**src/rtl/bcd_serial_add_ctrl.sv**
```systemverilog
// rtl/bcd_serial_add_ctrl.sv - digit-serial BCD add sequencer driving an external digit adder
// Optional subtract mode: define BCD_SUB_EN to add the op_sub input.
module bcd_serial_add_ctrl #(
  parameter int DIGITS = 4
) (
  input  logic                clk,
  input  logic                rst,
  input  logic                start,
  input  logic                cin,
`ifdef BCD_SUB_EN
  input  logic                op_sub,
`endif
  input  logic [4*DIGITS-1:0] op_a,
  input  logic [4*DIGITS-1:0] op_b,
  output logic                busy,
  output logic                done,
  output logic [4*DIGITS-1:0] sum,
  output logic                cout,
  output logic                err,
  output logic [3:0]          add_a,
  output logic [3:0]          add_b,
  output logic                add_cin,
  input  logic [3:0]          add_res,
  input  logic                add_cout
);

  localparam int W  = 4 * DIGITS;
  localparam int IW = (DIGITS > 1) ? $clog2(DIGITS) : 1;
  localparam logic [IW-1:0] LAST = IW'(DIGITS - 1);

  typedef enum logic [1:0] {IDLE, RUN, DONE} state_t;

  state_t        state, state_nx;
  logic [W-1:0]  a_sh, b_sh;
  logic          carry;
  logic [IW-1:0] idx;
  logic          sub_in;

`ifdef BCD_SUB_EN
  assign sub_in = op_sub;
`else
  assign sub_in = 1'b0;
`endif

  // True when any nibble of the operand is not a decimal digit
  function automatic logic has_bad_digit(input logic [W-1:0] v);
    logic bad;
    bad = 1'b0;
    for (int i = 0; i < DIGITS; i++)
      if (v[4*i +: 4] > 4'd9) bad = 1'b1;
    return bad;
  endfunction

  // Nine's complement per digit; subtraction then becomes A + ~B + 1
  function automatic logic [W-1:0] nines(input logic [W-1:0] v);
    logic [W-1:0] r;
    r = '0;
    for (int i = 0; i < DIGITS; i++)
      r[4*i +: 4] = 4'd9 - v[4*i +: 4];
    return r;
  endfunction

  // State register
  always_ff @(posedge clk or posedge rst) begin
    if (rst) state <= IDLE;
    else     state <= state_nx;
  end

  // Next state and combinational outputs; adder inputs are parked at 0 outside RUN
  always_comb begin
    state_nx = state;
    busy     = 1'b0;
    done     = 1'b0;
    add_a    = 4'd0;
    add_b    = 4'd0;
    add_cin  = 1'b0;
    case (state)
      IDLE: if (start) state_nx = RUN;
      RUN: begin
        busy    = 1'b1;
        add_a   = a_sh[3:0];
        add_b   = b_sh[3:0];
        add_cin = carry;
        if (idx == LAST) state_nx = DONE;
      end
      DONE: begin
        busy     = 1'b1;
        done     = 1'b1;
        state_nx = IDLE;
      end
      default: state_nx = IDLE;
    endcase
  end

  // Operand capture, per-digit result collection and carry chaining
  always_ff @(posedge clk or posedge rst) begin
    if (rst) begin
      a_sh  <= '0;
      b_sh  <= '0;
      carry <= 1'b0;
      idx   <= '0;
      sum   <= '0;
      cout  <= 1'b0;
      err   <= 1'b0;
    end else begin
      case (state)
        IDLE: if (start) begin
          a_sh  <= op_a;
          b_sh  <= sub_in ? nines(op_b) : op_b;
          carry <= sub_in | cin;
          idx   <= '0;
          sum   <= '0;
          cout  <= 1'b0;
          err   <= has_bad_digit(op_a) | has_bad_digit(op_b);
        end
        RUN: begin
          sum[{idx, 2'b00} +: 4] <= add_res;
          carry <= add_cout;
          a_sh  <= a_sh >> 4;
          b_sh  <= b_sh >> 4;
          // cout is captured on the last digit so it is already valid while done is high
          if (idx == LAST) cout <= add_cout;
          else             idx  <= idx + 1'b1;
        end
        DONE: cout <= carry;
        default: ;
      endcase
    end
  end

endmodule

```
**config.mk**
```make
export PLATFORM = asap7
export DESIGN_NAME = bcd_serial_add_ctrl
export DESIGN_NICKNAME = d
export VERILOG_FILES = /design/src/rtl/bcd_serial_add_ctrl.sv
export SDC_FILE = /design/constraint.sdc
export NUM_CORES = 1
export LEC_CHECK = 0
export BUFFER_PORTS_ARGS = -buffer_cell BUFx2_ASAP7_75t_R
export CORE_AREA = 0.5 0.5 9.3 9.5
export CORNER = WC
export CTS_BUF_LIST = BUFx4_ASAP7_75t_R BUFx8_ASAP7_75t_R
export DETAILED_ROUTE_END_ITERATION = 8
export DIE_AREA = 0 0 9.8 10
export PLACE_DENSITY = 0.87
export SLEW_MARGIN = 20
export SYNTH_ARGS = -nofsm -noshare
export SYNTH_HDL_FRONTEND = slang
export SYNTH_SLANG_ARGS = --single-unit
```
**constraint.sdc**
```tcl
# times in ps, capacitances in fF
create_clock -name clk -period 450 [get_ports clk]
set_input_delay 22.5 -clock clk [delete_from_list [all_inputs] [get_ports clk]]
set_output_delay 22.5 -clock clk [all_outputs]
set_load 2 [all_outputs]
```
* After elaboration in Yosys (flattened, before gate mapping)
Cells that the tools add are included. W data, S select, Z words.
Storage, ports and cells: register bits 55, output and inout port bits 29, word-level logic and storage cells 71
Cells by class: add/sub/neg operators 2, $lt $le $gt $ge 8, equal/unequal tests 6, shifts and indexed selects 2, multiplexer cells 35, bitwise operators 1, reduce and logical (&&, ||, !) cells 9
Operators with widths (count):
- $pmux W16 S2 | 3
- $mux W16 | 3
- $gt A4 B4 Y1 const B | 8
- $mux W1 | 18
- $bwmux W16 | 1
- $shift A4 B6 Y16 const A | 1
- $shiftx A4 B6 Y16 | 1
- $mux W2 | 4
- $mux W4 | 2
- $pmux W2 S2 | 2
- $ne A2 B2 Y1 const B | 3
- $neg A4 Y6 | 1
- $reduce_and A2 Y1 | 3
- $reduce_and A3 Y1 | 2
- $eq A2 B2 Y1 const B | 2
- $pmux W1 S3 | 1
- $reduce_bool A3 Y1 | 1
- $add A2 B1 Y2 const B | 1
- $eq A2 B1 Y1 const B | 1
- $logic_not A2 Y1 | 1
- $pmux W1 S2 | 1
- $reduce_bool A2 Y1 | 1
- $reduce_or A2 Y1 | 1
- $or A1 B1 Y1 | 1

* Depth between registers and ports, before layout
Gate-level depths: netlist (run 1).
depth after elaboration 8, gate-level depth with buffers 6, depth with buffers taken out 4

* Worst setup path before layout (run 1)
Ideal clock, no wire load.
path kind register to register, from reg state[0], to reg a_sh[0], arrival 311.9 ps, required time 412.2 ps, path slack 100.3 ps, stages on the path, launching flop included 7, period minus slack after synthesis 349.7 ps, cell sequence DFFASRHQNx1 -> INVx3 -> OA21x2 -> BUFx6f -> BUFx12f -> OA211x2 -> AOI21x1
On the way: word-level cells in the longest chain between the ends 3, elaborated cells on any way between the ends 6
Ends and longest elaborated chain:
- start, declared | RTL line 33 | state_t state, state_nx;
- start signal, assigned | RTL line 66 | else state <= state_nx;
- $eq A2 B1 Y1 or $logic_not A2 Y1 (tied branches) | RTL line 106 | case (state)
- $reduce_bool A2 Y1 (no source line) or $ne A2 B2 Y1 (tied branches)
- $reduce_and A2 Y1 (no source line)
- end signal, assigned | RTL line 108 | a_sh <= op_a;
- end signal, assigned | RTL line 119 | a_sh <= a_sh >> 4;
- end, declared | RTL line 34 | logic [W-1:0] a_sh, b_sh;
Several ways; a longest one is shown, not always the timed one. A chain may end at the register's enable or synchronous reset.

* Worst setup path after layout (run 1)
from reg state[0], to out busy
On the way: word-level cells in the longest chain between the ends 3, elaborated cells on any way between the ends 4
Ends and longest elaborated chain:
- $eq A2 B1 Y1 or $eq A2 B2 Y1 (tied branches) | RTL line 77 | case (state)
- $reduce_or A2 Y1 (no source line) *
- $mux W1 * | RTL line 77
- end, declared | RTL line 15 | output logic busy,
Mark *: on every way between the ends. The rest lies on a longest branch, timed or not.

==> results of run 1 <==
==> power breakdown <==
part           switching (W)   total, W  internal [W]
sequential         0.0000356   0.000221      0.000186
combinational       0.000179   0.000339      0.000159
clock              0.0000369  0.0000551     0.0000182
==> sequential cells by signal (all words and copies together) (netlist names) <==
signal / cells
a_sh: 16
b_sh: 16
carry: 1
cout: 1
err: 1
idx: 2
state: 2
sum: 16
==> kinds of logic after synthesis <==
logic type | count (synthesis) | share of synthesized area, %
other | 1 | 0.103
AND/OR/NAND/NOR | 55 | 11.7
AO/OA/AOI/OAI | 95 | 26.3
flip-flops | 55 | 49.2
buffers and inverters | 87 | 12.7
==> path summary, 6_finish.rpt <==
path	from	endpoint	slack (ps)
worst max-delay path	state[0]	busy	17
worst min-delay path	op_a[12]	a_sh[12]	11
worst max register to register	state[0]	idx[0]	32
worst min register to register	b_sh[5]	b_sh[5]	82
max in group asynchronous	rst	b_sh[10]	266
min in group asynchronous	rst	a_sh[12]	14
==> layout make-up <==
type / count / area, um^2 / share of cell area, %
clock buffers: 5 / 0.510 / 0.934
tie cells: 55 / 2.41 / 4.40
repair buffers: 135 / 10.0 / 18.4
multi-input cells: 150 / 16.1 / 29.5
clock inverters: 3 / 0.233 / 0.427
flip-flops and latches: 55 / 20.8 / 38.1
well taps: 66 / 1.92 / 3.52
inverters: 57 / 2.58 / 4.72
==> Yosys cell counts, drive strengths merged <==
| library cell | n | area share [%] |
|---|---|---|
| AO32 | 12 | 3.3 |
| AOI21 | 25 | 6.9 |
| TIEHI | 1 | 0.10 |
| AND3 | 4 | 0.83 |
| INV | 57 | 6.1 |
| OAI21 | 4 | 1.1 |
| OR4 | 2 | 0.48 |
| OR3 | 26 | 5.4 |
| BUF | 30 | 6.6 |
| DFFASRHQN | 55 | 49 |
| NAND2 | 7 | 1.6 |
| AO22 | 9 | 2.8 |
| AOI22 | 1 | 0.34 |
| OR2 | 1 | 0.21 |
| AND2 | 4 | 0.83 |
| AO21 | 2 | 0.41 |
| OA21 | 12 | 2.9 |
| OAI22 | 5 | 1.7 |
| NOR2 | 11 | 2.4 |
| OA211 | 25 | 6.9 |
==> worst min-delay path: cells and delay by family <==
family | cells | cell delay (ps)
buf+inv | 3 | 75
compound gates | 1 | 29
==> metal layers <==
metal,track usage [%],up-vias,routed length (um)
M1,-,1260,-
M2,25.0,1776,297
M3,24.4,251,453
M4,2.88,40,89
M5,2.05,0,20
M6,0,0,0
M7,0,-,0
==> placed cells by master (no fill, tap or decap), types with 2 or more instances in the layout <==
cell         synthesis  final
AO22x1               9      9
NOR2x1              10     10
AND2x2               4      4
OR4x1                2      2
NAND2x1              6      6
AND3x1               4      4
INVx2                0      2
INVx1               55     54
OAI21x1              4      4
BUFx4                0      5
DFFASRHQNx1         55     55
OR3x1               26     26
INVx4                1      3
AOI21x1             25     25
OA211x2             25     25
BUFx2               23    131
OAI22x1              5      5
TIEHIx1              1     55
BUFx6f               3      2
AO21x1               2      2
OA21x2              12     12
AO32x1              12     12
==> through the flow <==
| step | instance area (um^2) | util, % | worst slack, ps |
|---|---|---|---|
| after floorplan | 44.7 | - | 100 |
| after global routing | 54.7 | 70.1 | 5.18 |
| after global placement | 49.7 | 63.7 | 54.1 |
| after detailed placement | 49.7 | 63.7 | 44.4 |
| after CTS | 54.6 | 70.1 | 7.90 |
| final | 54.7 | 70.1 | 17.1 |
==> repair_timing <==
| action | 4_1_cts | 5_1_grt |
|---|---|---|
| hold buffers | 55 | 0 |
| gates resized for setup | 0 | 1 |
| endpoints found under the setup margin | 1 | 1 |
| setup buffers | 3 | 0 |
| hold endpoints to repair | 71 | 0 |
==> results summary, run 1 <==
The run finished with clean final reports. The highest net fanout along the worst path came out at 11. The hold slack came out at 11.5 ps. At the pin with the least slew margin, the transition time is about 240 ps. The global placer's final weighted congestion came out at about 0.57. On the critical path the largest part of the delay comes from buffers and inverters. After legalization and detailed placement, the total HPWL measured around 600 um. STA classifies the critical path endpoint as a primary output. IR analysis of the VDD net gives a maximum drop of ~0.0033 V.

The overall power is 0.000615 W. The max-slew violation count is 0. TritonCTS built the clock tree. The detailed router placed around 3,300 vias in this run. The area added between synthesis and finish is 29.0%. The total standard cell area after synthesis is between 40 and 50 um^2. The area enclosed by the die boundary is a little under 100 um^2. The number of buffers and inverters on the critical path came out at 3. Setup violations remaining at the end of the flow were counted as 0. The cell total after placement is 460. The number of warnings reported in the yosys synthesis log is 1. The mean number of vias per cell is approximately 6.3.

Once the floorplan was initialized, standard cells occupied 54.4% of the core. The number of standard cells in the final layout excluding fillers came out at about 530. The data arrival time at the worst-slack endpoint came out at 410 ps. The total overflow reported by the global router came out at 0. Counting the fill cells in the layout gives 370. In this run the remaining antenna-violating nets after routing total 0. The tightest min-delay check is of the in -> reg type.

The fraction of layout cells with a size suffix above 1 is 41.3%. Clock-pin slew was measured on the worst setup and hold paths at between 40 and 50 ps. The final routed wire length divided by cell count came out at 1.63 um. Static timing analysis puts the maximum clock frequency at 2.31 GHz. The number of DRC markers after the initial detailed-route iteration came out at between 50 and 60. For this design, the slowest cell found on the critical path is DFFASRHQNx1.

Counting along the longest clock path gives a buffer depth of 2. For this run, the register share of the synthesized area comes to roughly half. The die width is 9.80 um. The first detailed-routing pass ran for 4 iterations. Across every metal layer, demand over resource in global routing totals around 11%. The number of design rule violations left after detail routing came out at 0. Buffers inserted during clock tree synthesis total 5. The overall die height is roughly 10 um. Counting every instance in the synthesized netlist gives 293. The number of cells traversed by the worst register-to-register path came out at 6. The overall routed net length is 859 um. The via count of the first global-routing pass is approximately 3,200. The final period utilization is between 90% and 100%. The number of library cell types mapped by synthesis is 27. The source-to-sink clock delay at the later pin of the worst-skew pair came out at between 80 and 90 ps. The minimum clock period after layout came out at approximately 430 ps. Among the stages of the critical path, the cell type that occurs most often is BUFx2.

In this run the core area contains 33 standard-cell rows. The relative slew slack is approximately 25%. For this design, the sink count on the clock tree is between 50 and 60. The H-tree generated during clock tree synthesis spans 2 levels. In this run the mean area of a mapped cell was roughly 0.14 um^2. The total I/O pin count is 70. Max-cap violations in this run came to 0. Walking the worst path, the cells encountered are BUFx2 > BUFx2 > AND2x2 > OR2x2 > BUFx2.

The final-layout setup total negative slack is 0 ps. The floorplan core area came out at roughly 78 um^2. The number of buffer cells added on primary ports is 69. The number of cells on the critical path came out at 5. The wire length of the first global-routing pass came out at 1440 um. The cell sitting at the root of the clock tree is a BUFx4. The critical path in this run is classified as reg -> out. Setup repair after global routing left no endpoint under its margin. Counting instances, the worst hold path has a depth of 4. 0 antenna diodes ended up in the layout. The final setup skew came out at 6.37 ps. The number of nets in the layout is 500. The count of final hold-check violations is 0. Data on the critical path is required at its endpoint by between 400 and 500 ps. For this design the ratio of total power to cell area is ~11,000 nW/um^2. After synthesis the netlist holds a flip-flop and latch count of 55. The static leakage came out at 481 nW. The worst setup path is launched from a register. Entering global routing, the biggest net connects 35 pins.

The delay of the slowest cell on the worst path is 112 ps.
(Power assumes the default switching activity.)
==> inputs of run 2 (changes only) <==
--- a/config.mk
+++ b/config.mk
@@ -5,7 +5,7 @@
 export SDC_FILE = /design/constraint.sdc
 export NUM_CORES = 1
 export LEC_CHECK = 0
-export BUFFER_PORTS_ARGS = -buffer_cell BUFx2_ASAP7_75t_R
+export BUFFER_PORTS_ARGS = -buffer_cell BUFx4_ASAP7_75t_R
 export CORE_AREA = 0.5 0.5 9.3 9.5
 export CORNER = WC
 export CTS_BUF_LIST = BUFx4_ASAP7_75t_R BUFx8_ASAP7_75t_R
==> results summary, run 2 (same netlist as run 1, synthesis figures left out) <==
The flow ran to the end, and the final reports show no timing, DRC or antenna violations. The max-slew violation count is 0. The top achievable clock speed is between 2 and 2.5 GHz.

The total power per unit cell area came out at ~11,000 nW/um^2. The worst setup timing slack at the placement stage is roughly 63 ps. The total of fill cells in the finished design is a little under 400. The worst setup path is launched from a register. The relative slew slack is 40.5%.

Setup total negative slack on the finished layout was measured at 0 ps. The number of nets in the layout is between 400 and 500. The number of buffer cells added on primary ports came out at 69. The capturing element of the worst setup path is busy. The worst flop-to-flop path endpoint is b_sh[9]. Entering global routing, the biggest net connects 30 pins. The tightest min-delay check is of the in -> reg type. The HPWL after detailed placement is about 630 um.

Among all stages on the critical path, the largest delay is contributed by DFFASRHQNx1. The count of final hold-check violations was 0. TritonCTS built the clock tree.

The overall routed net length came out at between 800 and 900 um. The repair_antennas step left the layout with diodes totalling 0. Walking the worst path, the cells encountered are INVx3 > AND2x2 > BUFx4f > OR2x2 > BUFx4.

The highest net fanout along the worst path is 27. The wire length of the first global-routing pass is roughly 1400 um. The overall power is ~0.00063 W. The root buffer selected by CTS is BUFx4. The pre-antenna-repair detailed-routing pass consisted of 2 iterations. The sequential standard cell area is between 20 and 25 um^2. The floorplan step defined a die boundary enclosing a little under 100 um^2.

The longest clock path from root to sink contains 2 buffers. The setup path with the least slack is of type reg -> out. The global placer's final weighted congestion is around 0.58. The number of max-cap violations came out at 0.

The number of design rule violations left after detail routing is 0. The total track usage came out at between 10 and 15%. The number of cells on the worst reg-to-reg path is 5. The initial core utilization is between 50% and 60%. In this run the worst setup path begins at state[0]. Summed over all layers, the global routing overflow is 0. Dividing the detail-routed wire length by the instance count gives ~1.7 um.

The required time of the critical path came out at 428 ps. The area added between synthesis and finish is 28.9%. During I/O placement, the number of pins put on the boundary was 70. The region available for standard cell placement spans approximately 80 um^2.

The number of sinks driven by the clock tree is 55. The endpoint kind of the worst setup timing path is a primary output. The final setup violation count is 0.

Setup repair after global routing left no endpoint under its margin. The clock-pin slew on the worst setup and hold paths came out at 46 ps. The final period utilization came out at 96.8%. The vias after detailed routing is 3,304. The die width is just under 10 um. The row count came out at 33.

The largest registers in the layout are a_sh: 16 flops, b_sh: 16 flops, sum: 16 flops. The multi-input combinational cell area is about 16 um^2. The overall die height is roughly 10 um. IR analysis of the VDD net gives a maximum drop of 0.00372 V.

The fraction of layout cells with a size suffix above 1 is 37.6%. The startpoint identified for the worst register-to-register timing path is state[0]. The clock period could shrink to between 400 and 500 ps. The source-to-sink clock delay at the later pin of the worst-skew pair is 86 ps. For the pin with the worst max-slew slack, the measured transition is about 190 ps.

The detail route stage leaves a number of antenna-violating nets equal to 0. The number of DRC markers after the initial detailed-route iteration is 94. The library cell used most frequently in the layout, excluding fill and tap cells, is BUFx4. The worst setup slack after layout is between 10 and 15 ps. The setup slack of the most critical reg-to-reg path is between 20 and 30 ps. The via count of the first global-routing pass is between 3,000 and 4,000.

The data arrival time at the worst-slack endpoint came out at just over 400 ps. The mean number of vias per cell came out at about 6.6. The clock tree synthesis step divided the H-tree into 2 levels.

The number of buffers created by CTS is 5. The final core area utilization is 70.1%. For the final database, setup skew stands at 7.13 ps. In the layout the commonest cells are 75 x BUFx4, 55 x DFFASRHQNx1, 55 x TIEHIx1. The static leakage came out at roughly 520 nW.

The largest single stage delay on the critical path is 112 ps.
run 2: changes by cell type in the layout (fill, tap and decap cells not counted), sizes merged:
cell,delta
BUF,-26
INV,-1
run 2: how the worst min path moves through the flow:
stage	slack (ps)	to	cells after the start	startpoint
2_1_floorplan	32	a_sh[12]	1	op_a[12]
3_3_place_gp	72	b_sh[12]	2	op_b[12]
3_5_place_dp	72	b_sh[12]	2	op_b[12]
4_1_cts	0.0008	b_sh[12]	3	op_b[12]
5_1_grt	0.6	a_sh[12]	3	op_a[12]
6_report	3	b_sh[0]	4	op_b[0]
run 2: layer usage:
metal / up-vias / wire, um / GRT usage [%]
M1: 1206 / - / -
M2: 1727 / 267 / 25.3
M3: 324 / 452 / 23.3
M4: 47 / 116 / 2.76
M5: 0 / 22 / 2.44
M6: 0 / 0 / 0
M7: - / 0 / 0
run 2: per-stage QoR:
stage	area, um^2	hold WS (ps)	instances
detailed placement	51.7	72.0	461
global route	54.6	0.608	499
global placement	51.7	71.7	461
CTS	53.8	0.000763	488
finish	54.6	2.64	499
floorplan	44.7	31.9	347
run 2: timing repair:
item,in CTS,in global routing
setup buffers,3,0
hold buffers,16,12
gates resized for setup,0,1
hold endpoints to repair,51,12
setup endpoints to repair,1,1
cloned,0,0
run 2: layout make-up:
type                            count  area share [%]
Clock buffer                        6            1.12
Inverter                           57            4.72
Tap cell                           66            3.52
Tie cell                           55            4.40
Multi-Input combinational cell    150            29.5
Clock inverter                      2           0.267
Timing Repair Buffer              108            18.3
Sequential cell                    55            38.2
run 2: report_power, final:
part | leakage [nW] | switching [W] | internal [W] | total, W
clock network | 12.0 | 0.0000350 | 0.0000204 | 0.0000555
logic | 382 | 0.000177 | 0.000173 | 0.000351
registers | 125 | 0.0000357 | 0.000186 | 0.000221
total | 519 | 0.000248 | 0.000379 | 0.000628
run 2: critical path, delay by kind of cell (launching register included):
kind	cells	cell delay (ps)
buf+inv	3	122
simple gates	2	87
flops	1	112
==> inputs of run 3 (changes only) <==
--- a/config.mk
+++ b/config.mk
@@ -6,12 +6,12 @@
 export NUM_CORES = 1
 export LEC_CHECK = 0
 export BUFFER_PORTS_ARGS = -buffer_cell BUFx4_ASAP7_75t_R
-export CORE_AREA = 0.5 0.5 9.3 9.5
+export CORE_AREA = 0.5 0.5 13.7 13.9
 export CORNER = WC
 export CTS_BUF_LIST = BUFx4_ASAP7_75t_R BUFx8_ASAP7_75t_R
 export DETAILED_ROUTE_END_ITERATION = 8
-export DIE_AREA = 0 0 9.8 10
-export PLACE_DENSITY = 0.87
+export DIE_AREA = 0 0 14.2 14.4
+export PLACE_DENSITY = 0.49
 export SLEW_MARGIN = 20
 export SYNTH_ARGS = -nofsm -noshare
 export SYNTH_HDL_FRONTEND = slang
==> results summary, run 3 (same netlist as run 1, synthesis figures left out) <==
The total I/O pin count is 70. The CTS tree is built. The internal power of the cells is around 0.00038 W. The switching part of the total power came out at around 40%. The count of final hold-check violations is 0. For this design the total switching power over the nets is 0.000247 W. The static leakage came out at approximately 540 nW. The floorplan core area came out at between 150 and 200 um^2.

The overall routed net length came out at 953 um. The maximum level of the CTS H-tree is 2. The slew of the pin with the lowest slew margin is approximately 130 ps. The via count of the first global-routing pass is between 3,000 and 4,000. Once layout is complete, the cells apart from fillers number 543. The number of buffers created by CTS is 5. The final period utilization is ~96%.

The total track usage came out at under 10%. The sequential share of power came out at 34.9%. The run finished with clean final reports. The finished cells cover 56.9 um^2.

For this block, the initial DRC count from the detailed router was 66. The die width is 14.2 um. Setup repair after global routing left no endpoint under its margin.

The residual antenna-violating net count after detailed routing came out at 0. The fraction of layout cells with a size suffix above 1 came out at 39.3%. 0 antenna diodes ended up in the layout. The number of design rule violations left after detail routing came out at 0. The final setup violation count is 0.

The data arrival time at the worst-slack endpoint is roughly 400 ps. The worst setup timing slack at the placement stage came out at about 48 ps. Leaving out fill and tap cells, the most frequent cell in the layout is BUFx4. In the layout the commonest cells are 75 x BUFx4, 55 x DFFASRHQNx1, 55 x TIEHIx1. The top achievable clock speed came out at 2.31 GHz.

The area enclosed by the die boundary is 204 um^2. The initial utilization of the core area, before any placement, comes to about 24%. Final hold analysis gives a worst-case slack of 2.71 ps.

The required time of the critical path came out at between 400 and 500 ps. The largest registers in the layout are a_sh: 16 flops, b_sh: 16 flops, sum: 16 flops. Port buffering added between 60 and 70 buffers.

The largest net degree at the start of global routing came out at 52. The cell area after placement is ~53 um^2. The worst setup path is captured at a primary output. The largest voltage drop on the vdd net is 0.00240 V. Global routing finished with a remaining overflow of 0. The overall die height came out at around 14 um. In this run the worst setup path begins at state[0].

The wire-length estimate of the detail-placed layout is 678 um. The congestion estimate from routability-driven global placement came to ~0.54. The startpoint identified for the worst register-to-register timing path is state[0].

The vias after detailed routing came out at ~3,300. Dividing the detail-routed wire length by the instance count gives around 1.8 um. The worst hold path begins at op_b[5]. Of the total power, combinational logic draws 56.5%. The number of sinks driven by the clock tree is between 50 and 60. The total power per unit cell area came out at roughly 11,000 nW/um^2.

The source-to-sink clock delay at the later pin of the worst-skew pair came out at 86 ps. Clock tree synthesis selected as its root buffer the cell BUFx4. The number of nets in the layout is roughly 490.

The worst setup slack after layout is 17.8 ps. The first detailed-routing pass took 2 iterations. The final-layout setup total negative slack came out at 0 ps. The max-slew violation count came to 0. The relative slew slack came out at 59.8%.

The clock-pin slew on the worst setup and hold paths came out at between 40 and 50 ps. The cell total after placement came out at slightly below 500. The clock network fraction of design power is under 10%. Counting I/O delays and the setup requirement, the final critical path takes roughly 430 ps. The wire length of the first global-routing pass is 1490 um. The highest net fanout along the worst path is 31. The path class of the tightest hold or removal check is in -> reg. The row count is 49. The layout has slightly below 900 filler cells. The mean number of vias per cell is around 6.0. The path type of the worst setup path is reg -> out. The area added between synthesis and finish is 34.3%. The number of buffers on the longest clock path is 2.

The number of max-cap violations came out at 0. STA classifies the critical path startpoint as a register. The final setup skew is about 7.3 ps.
## run 3: changes by cell type in the layout (fill, tap and decap cells not counted), sizes merged
cell	change
INV	-1
BUF	+13
## run 3: what timing repair did
action                                  in CTS  in global routing
endpoints found under the setup margin       0                  8
setup buffers                                0                  1
resized for setup                            0                  0
hold buffers                                26                 14
endpoints found under the hold margin       32                 62
## run 3: worst paths after layout
check | slack [ps] | cells after the start | to
hold reg to reg | 81 | 1 | carry
hold / removal | 3 | 4 | b_sh[5]
max in group asynchronous | 325 | 6 | sum[13]
min in group asynchronous | 9 | 4 | sum[4]
setup / recovery | 18 | 4 | busy
setup reg to reg | 50 | 5 | idx[0]
## run 3: metal layers
metal	share of wire [%]	wire length, um	GRT usage, %	up-vias
M4	9.4	90	2.08	34
M3	49	466	11.7	175
M2	39	376	13.5	1822
M7	0	0	0	-
M5	2.1	20	1.28	0
M1	-	-	-	1231
M6	0	0	0	0
## run 3: worst max-delay path: stages (launching register included)
cell and delay [ps]:
DFFASRHQNx1 112, BUFx3 78, AND2x2 55, OR2x2 37, BUFx4 42
## run 3: power by group through the flow
stage | logic, W | clock network [W] | registers [W]
floorplan | 0.000293 | 0 | 0.000220
global placement | 0.000349 | 0 | 0.000225
detailed placement | 0.000351 | 0 | 0.000225
CTS | 0.000355 | 0.0000557 | 0.000221
global route | 0.000379 | 0.0000588 | 0.000224
finish | 0.000356 | 0.0000539 | 0.000220
## run 3: cell type report
| type | instances | area, um^2 | share of cell area (%) |
|---|---|---|---|
| tap | 98 | 2.86 | 5.02 |
| clock buffer | 6 | 0.612 | 1.08 |
| sequential | 55 | 20.8 | 36.6 |
| multi-input combinational | 150 | 16.1 | 28.3 |
| timing repair buffer | 121 | 11.4 | 20.1 |
| inverter | 57 | 2.60 | 4.56 |
| tie | 55 | 2.41 | 4.23 |
| clock inverter | 1 | 0.0729 | 0.128 |
## run 3: metrics by stage
stage          total power, W  util [%]
6_report             0.000630      32.8
5_1_grt              0.000662      32.8
4_1_cts              0.000632      31.8
3_5_place_dp         0.000576      30.3
3_3_place_gp         0.000573      30.3
2_1_floorplan        0.000513         -
